==> src/rtl/btn_event_pkg.sv <==
// rtl/btn_event_pkg.sv - shared edge-mode constants and helpers for btn_event_sync
package btn_event_pkg;

    localparam logic [1:0] EDGE_NONE = 2'b00;
    localparam logic [1:0] EDGE_RISE = 2'b01;
    localparam logic [1:0] EDGE_FALL = 2'b10;
    localparam logic [1:0] EDGE_BOTH = 2'b11;

    // Counter must hold 0..DEBOUNCE_CYCLES-1; sized for one extra value so D=1 still gets a bit.
    function automatic int cnt_width(input int cycles);
        return (cycles < 1) ? 1 : $clog2(cycles + 1);
    endfunction

    function automatic logic edge_enabled(input logic [1:0] mode, input logic new_level);
        if (new_level)
            return (mode == EDGE_RISE) || (mode == EDGE_BOTH);
        else
            return (mode == EDGE_FALL) || (mode == EDGE_BOTH);
    endfunction

endpackage

==> src/rtl/debounce_channel.sv <==
// rtl/debounce_channel.sv - one channel: synchroniser, stability debounce, edge pulse and sticky pending
module debounce_channel
    import btn_event_pkg::*;
#(
    parameter int SYNC_STAGES     = 2,
    parameter int DEBOUNCE_CYCLES = 16,
    parameter int CNT_W           = cnt_width(DEBOUNCE_CYCLES)
) (
    input  logic       clk,
    input  logic       reset,
    input  logic       din,
    input  logic [1:0] edge_mode,
    input  logic       clear,
    output logic       level,
    output logic       pulse,
    output logic       pending
);

    localparam logic [CNT_W-1:0] CNT_LAST = CNT_W'(DEBOUNCE_CYCLES - 1);

    logic [SYNC_STAGES-1:0] r_sync;
    logic [CNT_W-1:0]       r_cnt;
    logic                   r_level;
    logic                   r_pulse;
    logic                   r_pending;

    logic                   w_s;
    logic                   w_flip;
    logic [CNT_W-1:0]       w_cnt_next;
    logic                   w_level_next;
    logic                   w_pulse_next;
    logic                   w_pending_next;

    assign w_s = r_sync[SYNC_STAGES-1];

    // A level change is accepted on the D-th consecutive disagreeing sample;
    // any agreeing sample restarts the count.
    always_comb begin
        w_cnt_next     = '0;
        w_flip         = 1'b0;
        if (w_s != r_level) begin
            if (r_cnt == CNT_LAST)
                w_flip = 1'b1;
            else
                w_cnt_next = r_cnt + CNT_W'(1);
        end
        w_level_next   = w_flip ? w_s : r_level;
        w_pulse_next   = w_flip && edge_enabled(edge_mode, w_s);
        // A new event on the same edge as a clear must not be lost.
        w_pending_next = w_pulse_next || (r_pending && !clear);
    end

    always_ff @(posedge clk or negedge reset) begin
        if (!reset) begin
            r_sync    <= '0;
            r_cnt     <= '0;
            r_level   <= 1'b0;
            r_pulse   <= 1'b0;
            r_pending <= 1'b0;
        end else begin
            r_sync    <= {r_sync[SYNC_STAGES-2:0], din};
            r_cnt     <= w_cnt_next;
            r_level   <= w_level_next;
            r_pulse   <= w_pulse_next;
            r_pending <= w_pending_next;
        end
    end

    assign level   = r_level;
    assign pulse   = r_pulse;
    assign pending = r_pending;

endmodule

==> src/rtl/btn_event_sync.sv <==
// rtl/btn_event_sync.sv - multi-channel button/strobe conditioner with sticky pending flags and irq
module btn_event_sync
    import btn_event_pkg::*;
#(
    parameter int CHANNELS        = 4,
    parameter int SYNC_STAGES     = 2,
    parameter int DEBOUNCE_CYCLES = 16
) (
    input  logic                  clk,
    input  logic                  reset,
    input  logic [CHANNELS-1:0]   din,
    input  logic [2*CHANNELS-1:0] edge_mode,
    input  logic [CHANNELS-1:0]   clear,
    output logic [CHANNELS-1:0]   level,
    output logic [CHANNELS-1:0]   pulse,
    output logic [CHANNELS-1:0]   pending,
    output logic                  irq
);

    localparam int CNT_W = cnt_width(DEBOUNCE_CYCLES);

    logic [CHANNELS-1:0] w_pending;

    for (genvar g = 0; g < CHANNELS; g++) begin : g_ch
        debounce_channel #(
            .SYNC_STAGES    (SYNC_STAGES),
            .DEBOUNCE_CYCLES(DEBOUNCE_CYCLES),
            .CNT_W          (CNT_W)
        ) u_ch (
            .clk      (clk),
            .reset    (reset),
            .din      (din[g]),
            .edge_mode(edge_mode[2*g +: 2]),
            .clear    (clear[g]),
            .level    (level[g]),
            .pulse    (pulse[g]),
            .pending  (w_pending[g])
        );
    end

    assign pending = w_pending;
    assign irq     = |w_pending;

endmodule

==> config.mk <==
export PLATFORM = ihp-sg13g2
export DESIGN_NAME = btn_event_sync
export DESIGN_NICKNAME = d
export VERILOG_FILES = /design/src/rtl/btn_event_pkg.sv /design/src/rtl/debounce_channel.sv /design/src/rtl/btn_event_sync.sv
export SDC_FILE = /design/constraint.sdc
export NUM_CORES = 1
export LEC_CHECK = 0
export BUFFER_PORTS_ARGS = -buffer_cell sg13g2_buf_4
export CAP_MARGIN = 20
export CORE_ASPECT_RATIO = 1.2
export CORE_MARGIN = 22
export CORE_UTILIZATION = 58
export CTS_CLUSTER_DIAMETER = 40
export DETAILED_ROUTE_END_ITERATION = 10
export GPL_TIMING_DRIVEN = 0
export PLACE_DENSITY_LB_ADDON = 0.25
export SLEW_MARGIN = 20
export SYNTH_ARGS = -nofsm -noshare
export SYNTH_HDL_FRONTEND = slang
export SYNTH_HIERARCHICAL = 1
export SYNTH_SLANG_ARGS = --single-unit
==> constraint.sdc <==
create_clock -name clk -period 1.98 [get_ports clk]
set_clock_uncertainty 0.1 [all_clocks]
set_input_delay 0.198 -clock clk [delete_from_list [all_inputs] [get_ports clk]]
set_output_delay 0.198 -clock clk [all_outputs]
set_load 0.02 [all_outputs]
==> results of run 1 <==
logic make-up (layout without fill, tap and decap cells):
logic type | after synthesis | in the layout | share of synthesized area, %
AND/OR/NAND/NOR | 57 | 57 | 17.18
flip-flops | 40 | 40 | 69.23
XOR/XNOR | 16 | 16 | 8.206
AO/OA/AOI/OAI | 8 | 8 | 2.815
multiplexers | 4 | 4 | 2.564
buffers and inverters | 0 | 49 | 0
synthesized netlist by cell type:
library cell,count,area share (%)
nor2b_1,12,3.8
nand3_1,4,1.3
dfrbpq_1,40,69
nand2b_1,4,1.3
mux2_1,4,2.6
or2_1,4,1.3
nor2_1,20,5.1
o21ai_1,4,1.3
xor2_1,8,4.1
or4_1,1,0.51
and2_1,4,1.3
a22oi_1,4,1.5
nand4_1,4,1.5
xnor2_1,8,4.1
nand2_1,4,1.0
critical path: stages, from the launching register on:
cell and delay [ns]:
dfrbpq_1 0.21, or4_1 0.21, buf_4 0.09
metal layers:
layer   wire, µm  track usage (%)
Metal5         0                0
Metal4        29                0
Metal3      1708            6.998
Metal2      2386            13.79
power groups by stage:
stage / sequential [µW] / combinational [µW] / clock [µW]
6_report: 1130 / 63.5 / 324
5_1_grt: 1130 / 68.9 / 363
4_1_cts: 1130 / 63.9 / 334
3_5_place_dp: 1140 / 58.2 / 0
3_3_place_gp: 1140 / 53.6 / 0
2_1_floorplan: 1140 / 24.3 / 0
layout make-up:
type                       count  area [µm²]  share of cell area, %
multi-input combinational     85       870.9                  24.84
timing repair buffer          40       544.3                  15.53
clock buffer                   9       130.6                  3.727
sequential                    40        1960                  55.90
worst max-delay path by stage:
stage | cells past startpoint | startpoint | slack [ns] | end
2_1_floorplan | 3 | g_ch[0].u_ch/r_cnt[1] | 1.17 | g_ch[0].u_ch/level
3_3_place_gp | 3 | g_ch[1].u_ch/r_cnt[1] | 1.11 | g_ch[1].u_ch/level
3_5_place_dp | 3 | reset | 1.00 | g_ch[2].u_ch/r_cnt[2]
4_1_cts | 2 | g_ch[3].u_ch/pending | 0.95 | irq
5_1_grt | 2 | g_ch[3].u_ch/pending | 0.92 | irq
6_report | 2 | g_ch[3].u_ch/pending | 0.96 | irq
per-stage QoR:
step                hold WS, ns  std cells  cell area, µm²  setup WS [ns]
global route            0.06352        174            3505         0.9246
floorplan               0.08358        125            2830          1.167
global placement        0.08459        155            3266          1.106
detailed placement      0.08422        161            3309          1.001
finish                  0.08349        174            3505         0.9638
CTS                     0.07332        174            3505         0.9514
state kept, by name, summed over array words and instances (netlist names):
| signal | flops |
|---|---|
| g_ch.u_ch/pending | 4 |
| g_ch.u_ch/r_sync | 8 |
| g_ch.u_ch/level | 4 |
| g_ch.u_ch/pulse | 4 |
| g_ch.u_ch/r_cnt | 20 |
==> results.toml, run 1 <==
[pwr]
clock_power_share_pct = 21.3
switching_share_pct = 13.14
pwr-share-seq_pct = 74.5
power_uw = 1520
power_leakage_uw = 0.1034
switching_power_uw = 199.7
internal-power_uw = 1320
power_density_nw_per_um2 = 433.5
irDropWorstVdd_v = 0.006640
p_comb_share_pct = 4.2

[clock_tree]
post-cts-setup-buffers = 0
hold_buffers = 4
cts.clk_slew.worst_paths_ns = 0.04
post_cts_resized = 0
cts_max_level = 3
clock-sinks = 40
insertion_delay_ns = 0.21
clockRootBuffer = "buf_4"
cts_buffers = 9
clockBufferDepth = 2
cts_tree = "done"

[finish]
area_delta_synth_final_pct = 23.85
fillers = 214
num_antenna_cells = 0
final_cell_mix = "dfrbpq_1 (40), buf_4 (39), nor2_1 (20), nor2b_1 (12)"
post-route-util_pct = 73.18
drive_gt1_share_pct = 22.41
final_common_cell = "dfrbpq_1"
final_nets = 194

[setup_path]
regToRegSetupSlack_ns = 1.06
required_ns = 1.68
crit_type = "reg -> out"
start_kind = "flip-flop"
r2r-start = "g_ch[0].u_ch/r_cnt[1]"
cp_max_fo = 3
rr_worst_depth = 3
endpoint_kind = "output port"
r2r-end = "g_ch[0].u_ch/level"
crit_arrival_ns = 0.72

[floorplanning]
die-area_um2 = 12990
chipWidth_um = 107.8
rows = 20
die_h_um = 120.5
well_tap_count = 0
start_util_pct = 59.09
ios = 31
coreArea_um2 = 4790

[timing]
hold_viol_final = 0
fin_crit_sh_pct = 51.32
slew_headroom_pct = 91.00
setup_tns_ns = 0
worst_pin_slew_ns = 0.2256
drv_slew = 0
timing.fmax_ghz = 0.9840
finalCriticalPeriod_ns = 1.016
drv_fanout = 0
rsz0062_at_grt = "no"
setup-violations-final = 0

[min_path]
whs_path_depth = 3
hold_end = "g_ch[0].u_ch/pending"
hp-class = "in -> reg"
worstHoldStart = "clear[0]"

[route]
ant_nets = 0
via_per_inst = 5.615
drt-total-wl_mm = 4.125
first_pass_iters = 4
drtIter0Drc = 44
drc_errors = 0
detail_route.wl_per_cell_um = 23.71
routed-via-count = 977

[job]
max_cap_viol_count = 0

[yosys]
synth-seq-cells = 40
synth_area_per_cell_um2 = 22.64
synth_nets = 143
synth-seq-area-share_pct = 69.23
ys_types = 15
synthCells = 125
synth_warnings = 7
syn-cell-area_um2 = 2830

[run_status]
status = "complete, no violations"

[placed_design]
hpwl_mm = 3.191
io_buffers = 30
routabilityCongestion = 0.4942

[global_routing]
track_usage_pct = 4.988
grt_max_degree = 9
grt-ovfl-total = 0
first_global_vias = 1072
antenna_found_initial = 0
grt_first_pass_wirelength_mm = 6.710
No activity file was read; power rests on OpenSTA's default activity.
==> run 2: changes to the inputs <==
--- a/config.mk
+++ b/config.mk
@@ -9,7 +9,7 @@
 export CAP_MARGIN = 20
 export CORE_ASPECT_RATIO = 1.2
 export CORE_MARGIN = 22
-export CORE_UTILIZATION = 58
+export CORE_UTILIZATION = 48
 export CTS_CLUSTER_DIAMETER = 40
 export DETAILED_ROUTE_END_ITERATION = 10
 export GPL_TIMING_DRIVEN = 0
==> constraint.sdc (replaced) <==
create_clock -name clk -period 0.8 [get_ports clk]
set_clock_uncertainty 0.1 [all_clocks]
set_input_delay 0.08 -clock clk [delete_from_list [all_inputs] [get_ports clk]]
set_output_delay 0.08 -clock clk [all_outputs]
set_load 0.02 [all_outputs]
==> run 2 against run 1 <==
Compared with the run above:
- the flow now finishes with violations (setup timing)
- via count increased by 15%
- clock-buffer cell count increased by 4
- power increased to 2.6 times the previous value
- cell count increased by 24%
- sequential power increased by 150%
- worst hold slack got worse by 0.033 ns
- sequential share of layout area decreased by 6.1 points
- worst setup slack got worse by 1.1 ns
- wire length increased by 20%
- critical path depth unchanged
- first-iteration DRC count increased by 50%
- flip-flop and latch count unchanged
- critical endpoint unchanged
==> results.toml, run 2 (same netlist as run 1, synthesis figures left out) <==
[finish]
num_antenna_cells = 0
postLayoutCellArea_um2 = 4024
final_common_cell = "buf_4"
drive_gt1_share_pct = 35.35
final_cell_mix = "buf_4 (39), buf_1 (27), dfrbpq_2 (24), nor2_1 (17), dfrbpq_1 (16)"
top_regs = "g_ch.u_ch/r_cnt: 20 flops, g_ch.u_ch/r_sync: 8 flops"
area_delta_synth_final_pct = 42.18
largest_reg_flops = 20
multi_input_area_um2 = 881.8
final_nets = 231
ff_latch_area_um2 = 2003
regMostFlops = "g_ch.u_ch/r_cnt"
fillers = 260
post-route-util_pct = 69.53

[run_status]
status = "complete, but fails checks"
violations = "setup timing"

[setup_path]
crit_arrival_ns = 0.71
start_kind = "flip-flop"
cp_max_fo = 3
cp_cell_sequence = "or4_1 > buf_4"
required_ns = 0.62
crit_type = "reg -> out"
max_stage_delay_ns = 0.21
endpoint_kind = "output port"
crit_slowest_cell = "or4_1"

[timing]
worst_pin_slew_ns = 0.2317
drv_fanout = 0
setup_tns_ns = -0.6788
setup_slack_ns = -0.09477
rsz0062_at_grt = "yes"
fin_crit_sh_pct = 111.8
hold_viol_final = 0
drv_slew = 0
slew_headroom_pct = 90.76
setup-violations-final = 14
timing.fmax_ghz = 1.118
finalCriticalPeriod_ns = 0.8948

[global_routing]
antenna_found_initial = 0
grt_first_pass_wirelength_mm = 7.459
grt-ovfl-total = 0
track_usage_pct = 4.851
first_global_vias = 1154
grt_max_degree = 9

[route]
drtIter0Drc = 66
first_pass_iters = 5
wl_metal3_mm = 2.075
wl_metal4_um = 64
via_per_inst = 5.237
drc_errors = 0
ant_nets = 0
drt-metal2-wl_mm = 2.818
routed-via-count = 1126
detail_route.wl_per_cell_um = 23.06
drt-total-wl_mm = 4.958

[floorplanning]
coreArea_um2 = 5788
ios = 31
die-area_um2 = 14620
chipWidth_um = 114.1
die_h_um = 128.1
start_util_pct = 48.90
well_tap_count = 0
rows = 22

[pwr]
power_density_nw_per_um2 = 989.0
irDropWorstVdd_v = 0.01028
power_leakage_uw = 0.1439
power_uw = 3980

[placed_design]
placed_area_um2 = 3317
routabilityCongestion = 0.5209
pre_cts_slack_ns = -0.07280
io_buffers = 30
hpwl_mm = 3.211

[clock_tree]
cts_tree = "done"
clockRootBuffer = "buf_4"
insertion_delay_ns = 0.22
clock-sinks = 40
cts_buffers = 9
clockBufferDepth = 2
cts_max_level = 3
cts.clk_slew.worst_paths_ns = 0.04

[job]
max_cap_viol_count = 0

[min_path]
hp-class = "in -> reg"
run 2: final timing paths:
kind | start | slack [ns] | end | cells after the start
setup / recovery | g_ch[2].u_ch/pending | -0.09 | irq | 2
hold / removal | edge_mode[3] | 0.05 | g_ch[1].u_ch/pulse | 3
setup reg to reg | g_ch[1].u_ch/r_cnt[2] | -0.08 | g_ch[1].u_ch/pulse | 4
hold reg to reg | g_ch[0].u_ch/r_sync[0] | 0.10 | g_ch[0].u_ch/r_sync[1] | 0
max in group asynchronous | reset | 0.17 | g_ch[3].u_ch/pulse | 3
min in group asynchronous | reset | 0.09 | g_ch[2].u_ch/r_cnt[2] | 2
run 2: metal layers:
layer | global-route usage (%) | vias to the layer above | share of wire [%]
Metal1 | - | 628 | -
Metal2 | 13.23 | 490 | 57
Metal3 | 6.994 | 8 | 42
Metal4 | 0 | 0 | 1.3
Metal5 | 0 | - | 0
run 2: through the flow:
| stage | std cells | hold slack [ns] |
|---|---|---|
| final | 215 | 0.05011 |
| after global routing | 215 | 0.03256 |
| after CTS | 203 | 0.03322 |
| after detailed placement | 161 | 0.07190 |
| after global placement | 155 | 0.07172 |
| after floorplan | 125 | 0.01223 |
run 2: worst max-delay path: cells and delay by family (launching register included):
family,cells,cell delay [ns]
AND/OR/NAND/NOR,1,0.21
flip-flops,1,0.19
buffers and inverters,1,0.09
run 2: layout make-up:
type                       count  share of cell area, %
sequential                    40                  49.77
timing repair buffer          77                  24.35
multi-input combinational     85                  21.91
clock buffer                  13                  3.968
run 2: where the power goes:
| group | switching [µW] | internal [µW] |
|---|---|---|
| Clock | 436 | 468 |
| Sequential | 29.3 | 2780 |
| Combinational | 101 | 166 |
| Total | 566 | 3410 |
run 2: repair_timing:
action / CTS / global route
endpoints found under the setup margin: 14 / 26
endpoints found under the hold margin: 11 / 0
resized for setup: 12 / 21
hold buffers: 14 / 0
setup buffers: 15 / 12
pin swaps: 13 / 20
==> run 3: changes to the inputs <==
--- a/config.mk
+++ b/config.mk
@@ -7,7 +7,7 @@
 export LEC_CHECK = 0
 export BUFFER_PORTS_ARGS = -buffer_cell sg13g2_buf_4
 export CAP_MARGIN = 20
-export CORE_ASPECT_RATIO = 1.2
+export CORE_ASPECT_RATIO = 0.9
 export CORE_MARGIN = 22
 export CORE_UTILIZATION = 48
 export CTS_CLUSTER_DIAMETER = 40
==> run 3 against run 2 <==
Compared with the run above:
- the run still ends with setup timing unresolved
- die area shrank 0.13%
- combinational power shrank 2%
- worst hold slack lost 0.011 ns
- critical path depth grew 1
- critical endpoint is now g_ch[3].u_ch/level
- critical path type is now reg -> reg
- global-route usage shrank 0.13 points
- clock-buffer cell count is the same
- worst setup slack gained 0.014 ns
==> results.toml, run 3 (same netlist as run 1, synthesis figures left out) <==
[placed_design]
hpwl_mm = 3.216
place_inst = 162
placed_area_um2 = 3324
io_buffers = 30
routabilityCongestion = 0.5212
pre_cts_slack_ns = -0.06796

[floorplanning]
ios = 31
rows = 19
die_h_um = 116.9
well_tap_count = 0
chipWidth_um = 124.9
start_util_pct = 48.87
coreArea_um2 = 5792
die-area_um2 = 14600

[setup_path]
cp_max_fo = 3
start_kind = "flip-flop"
crit_type = "reg -> reg"
required_ns = 0.80
endpoint_kind = "flip-flop"
crit_arrival_ns = 0.88

[clock_tree]
clock-sinks = 40
cts_tree = "done"
cts.clk_slew.worst_paths_ns = 0.04
cts_buffers = 9
clockBufferDepth = 2
insertion_delay_ns = 0.22
clockRootBuffer = "buf_4"
cts_max_level = 3

[run_status]
status = "complete, but fails checks"
violations = "setup timing"

[finish]
postLayoutCellArea_um2 = 4033
largest_reg_flops = 20
post-route-util_pct = 69.64
final_common_cell = "buf_4"
num_antenna_cells = 0
area_delta_synth_final_pct = 42.50
regMostFlops = "g_ch.u_ch/r_cnt"
fin_cells = 217
final_cell_mix = "buf_4 (38), buf_1 (25), dfrbpq_2 (22), dfrbpq_1 (18), nor2_1 (17)"
fillers = 257
final_nets = 233
drive_gt1_share_pct = 35.94
top_regs = "g_ch.u_ch/r_cnt: 20 flops, g_ch.u_ch/r_sync: 8 flops"

[global_routing]
first_global_vias = 1164
track_usage_pct = 4.726
grt_max_degree = 9
antenna_found_initial = 0
grt-ovfl-total = 0
grt_first_pass_wirelength_mm = 7.300

[route]
via_per_inst = 5.143
drt-total-wl_mm = 4.842
drtIter0Drc = 40
detail_route.wl_per_cell_um = 22.31
routed-via-count = 1116
first_pass_iters = 4
ant_nets = 0
drc_errors = 0

[pwr]
power_leakage_uw = 0.1435
irDropWorstVdd_v = 0.008739
power_density_nw_per_um2 = 981.1

[timing]
worst_pin_slew_ns = 0.2263
fin_crit_sh_pct = 110.1
slew_headroom_pct = 90.98
rsz0062_at_grt = "yes"
setup_slack_ns = -0.08047
drv_fanout = 0
setup-violations-final = 9
timing.fmax_ghz = 1.136
drv_slew = 0
setup_tns_ns = -0.4785
hold_viol_final = 0
finalCriticalPeriod_ns = 0.8805

[job]
max_cap_viol_count = 0

[min_path]
hp-class = "in -> reg"
run 3: cell types whose count changed in the layout (fill, tap and decap cells not counted), moves of 2 or more:
cell	before	now
dfrbpq_1	16	18
buf_1	27	25
buf_2	6	11
dfrbpq_2	24	22
run 3: final timing paths:
path / from / endpoint / slack (ns) / depth (start not counted)
setup / recovery: g_ch[3].u_ch/r_cnt[1] / g_ch[3].u_ch/level / -0.08 / 3
hold / removal: edge_mode[2] / g_ch[1].u_ch/pulse / 0.04 / 3
setup reg to reg: g_ch[3].u_ch/r_cnt[1] / g_ch[3].u_ch/level / -0.08 / 3
hold reg to reg: g_ch[2].u_ch/r_sync[0] / g_ch[2].u_ch/r_sync[1] / 0.09 / 0
max in group asynchronous: reset / g_ch[3].u_ch/r_cnt[3] / 0.20 / 3
min in group asynchronous: reset / g_ch[1].u_ch/r_cnt[4] / 0.06 / 2
run 3: worst max-delay path, stage by stage (launching register included):
cell and delay (ns):
dfrbpq_2 0.19, nand4_1 0.15, or2_1 0.18, mux2_1 0.14
run 3: metal layers:
metal / routed length, µm / GRT usage [%]
Metal2: 2924 / 12.60
Metal3: 1834 / 6.997
Metal4: 83 / 0
Metal5: 0 / 0
run 3: repair_timing:
item,4_1_cts,5_1_grt
setup buffers,16,12
gates resized for setup,15,20
endpoints found under the setup margin,12,27
pin swaps,15,16
hold buffers,15,0
hold endpoints to repair,12,0
run 3: where the power goes:
part,internal (µW),switching (µW)
Combinational,162,99.0
Sequential,2780,27.7
Clock,468,421
run 3: metrics by stage:
step           total power [µW]  hold WS (ns)
4_1_cts                    3943      0.007035
6_report                   3957       0.03922
3_5_place_dp               2985       0.07190
2_1_floorplan              2890       0.01223
5_1_grt                    4088       0.02752
3_3_place_gp               2966       0.07232
run 3: cell type report:
cell class / count / area (µm²) / area share [%]
flip-flops and latches: 40 / 1999 / 49.57
clock buffers: 13 / 159.7 / 3.959
repair buffers: 79 / 988.8 / 24.52
multi-input cells: 85 / 885.4 / 21.95
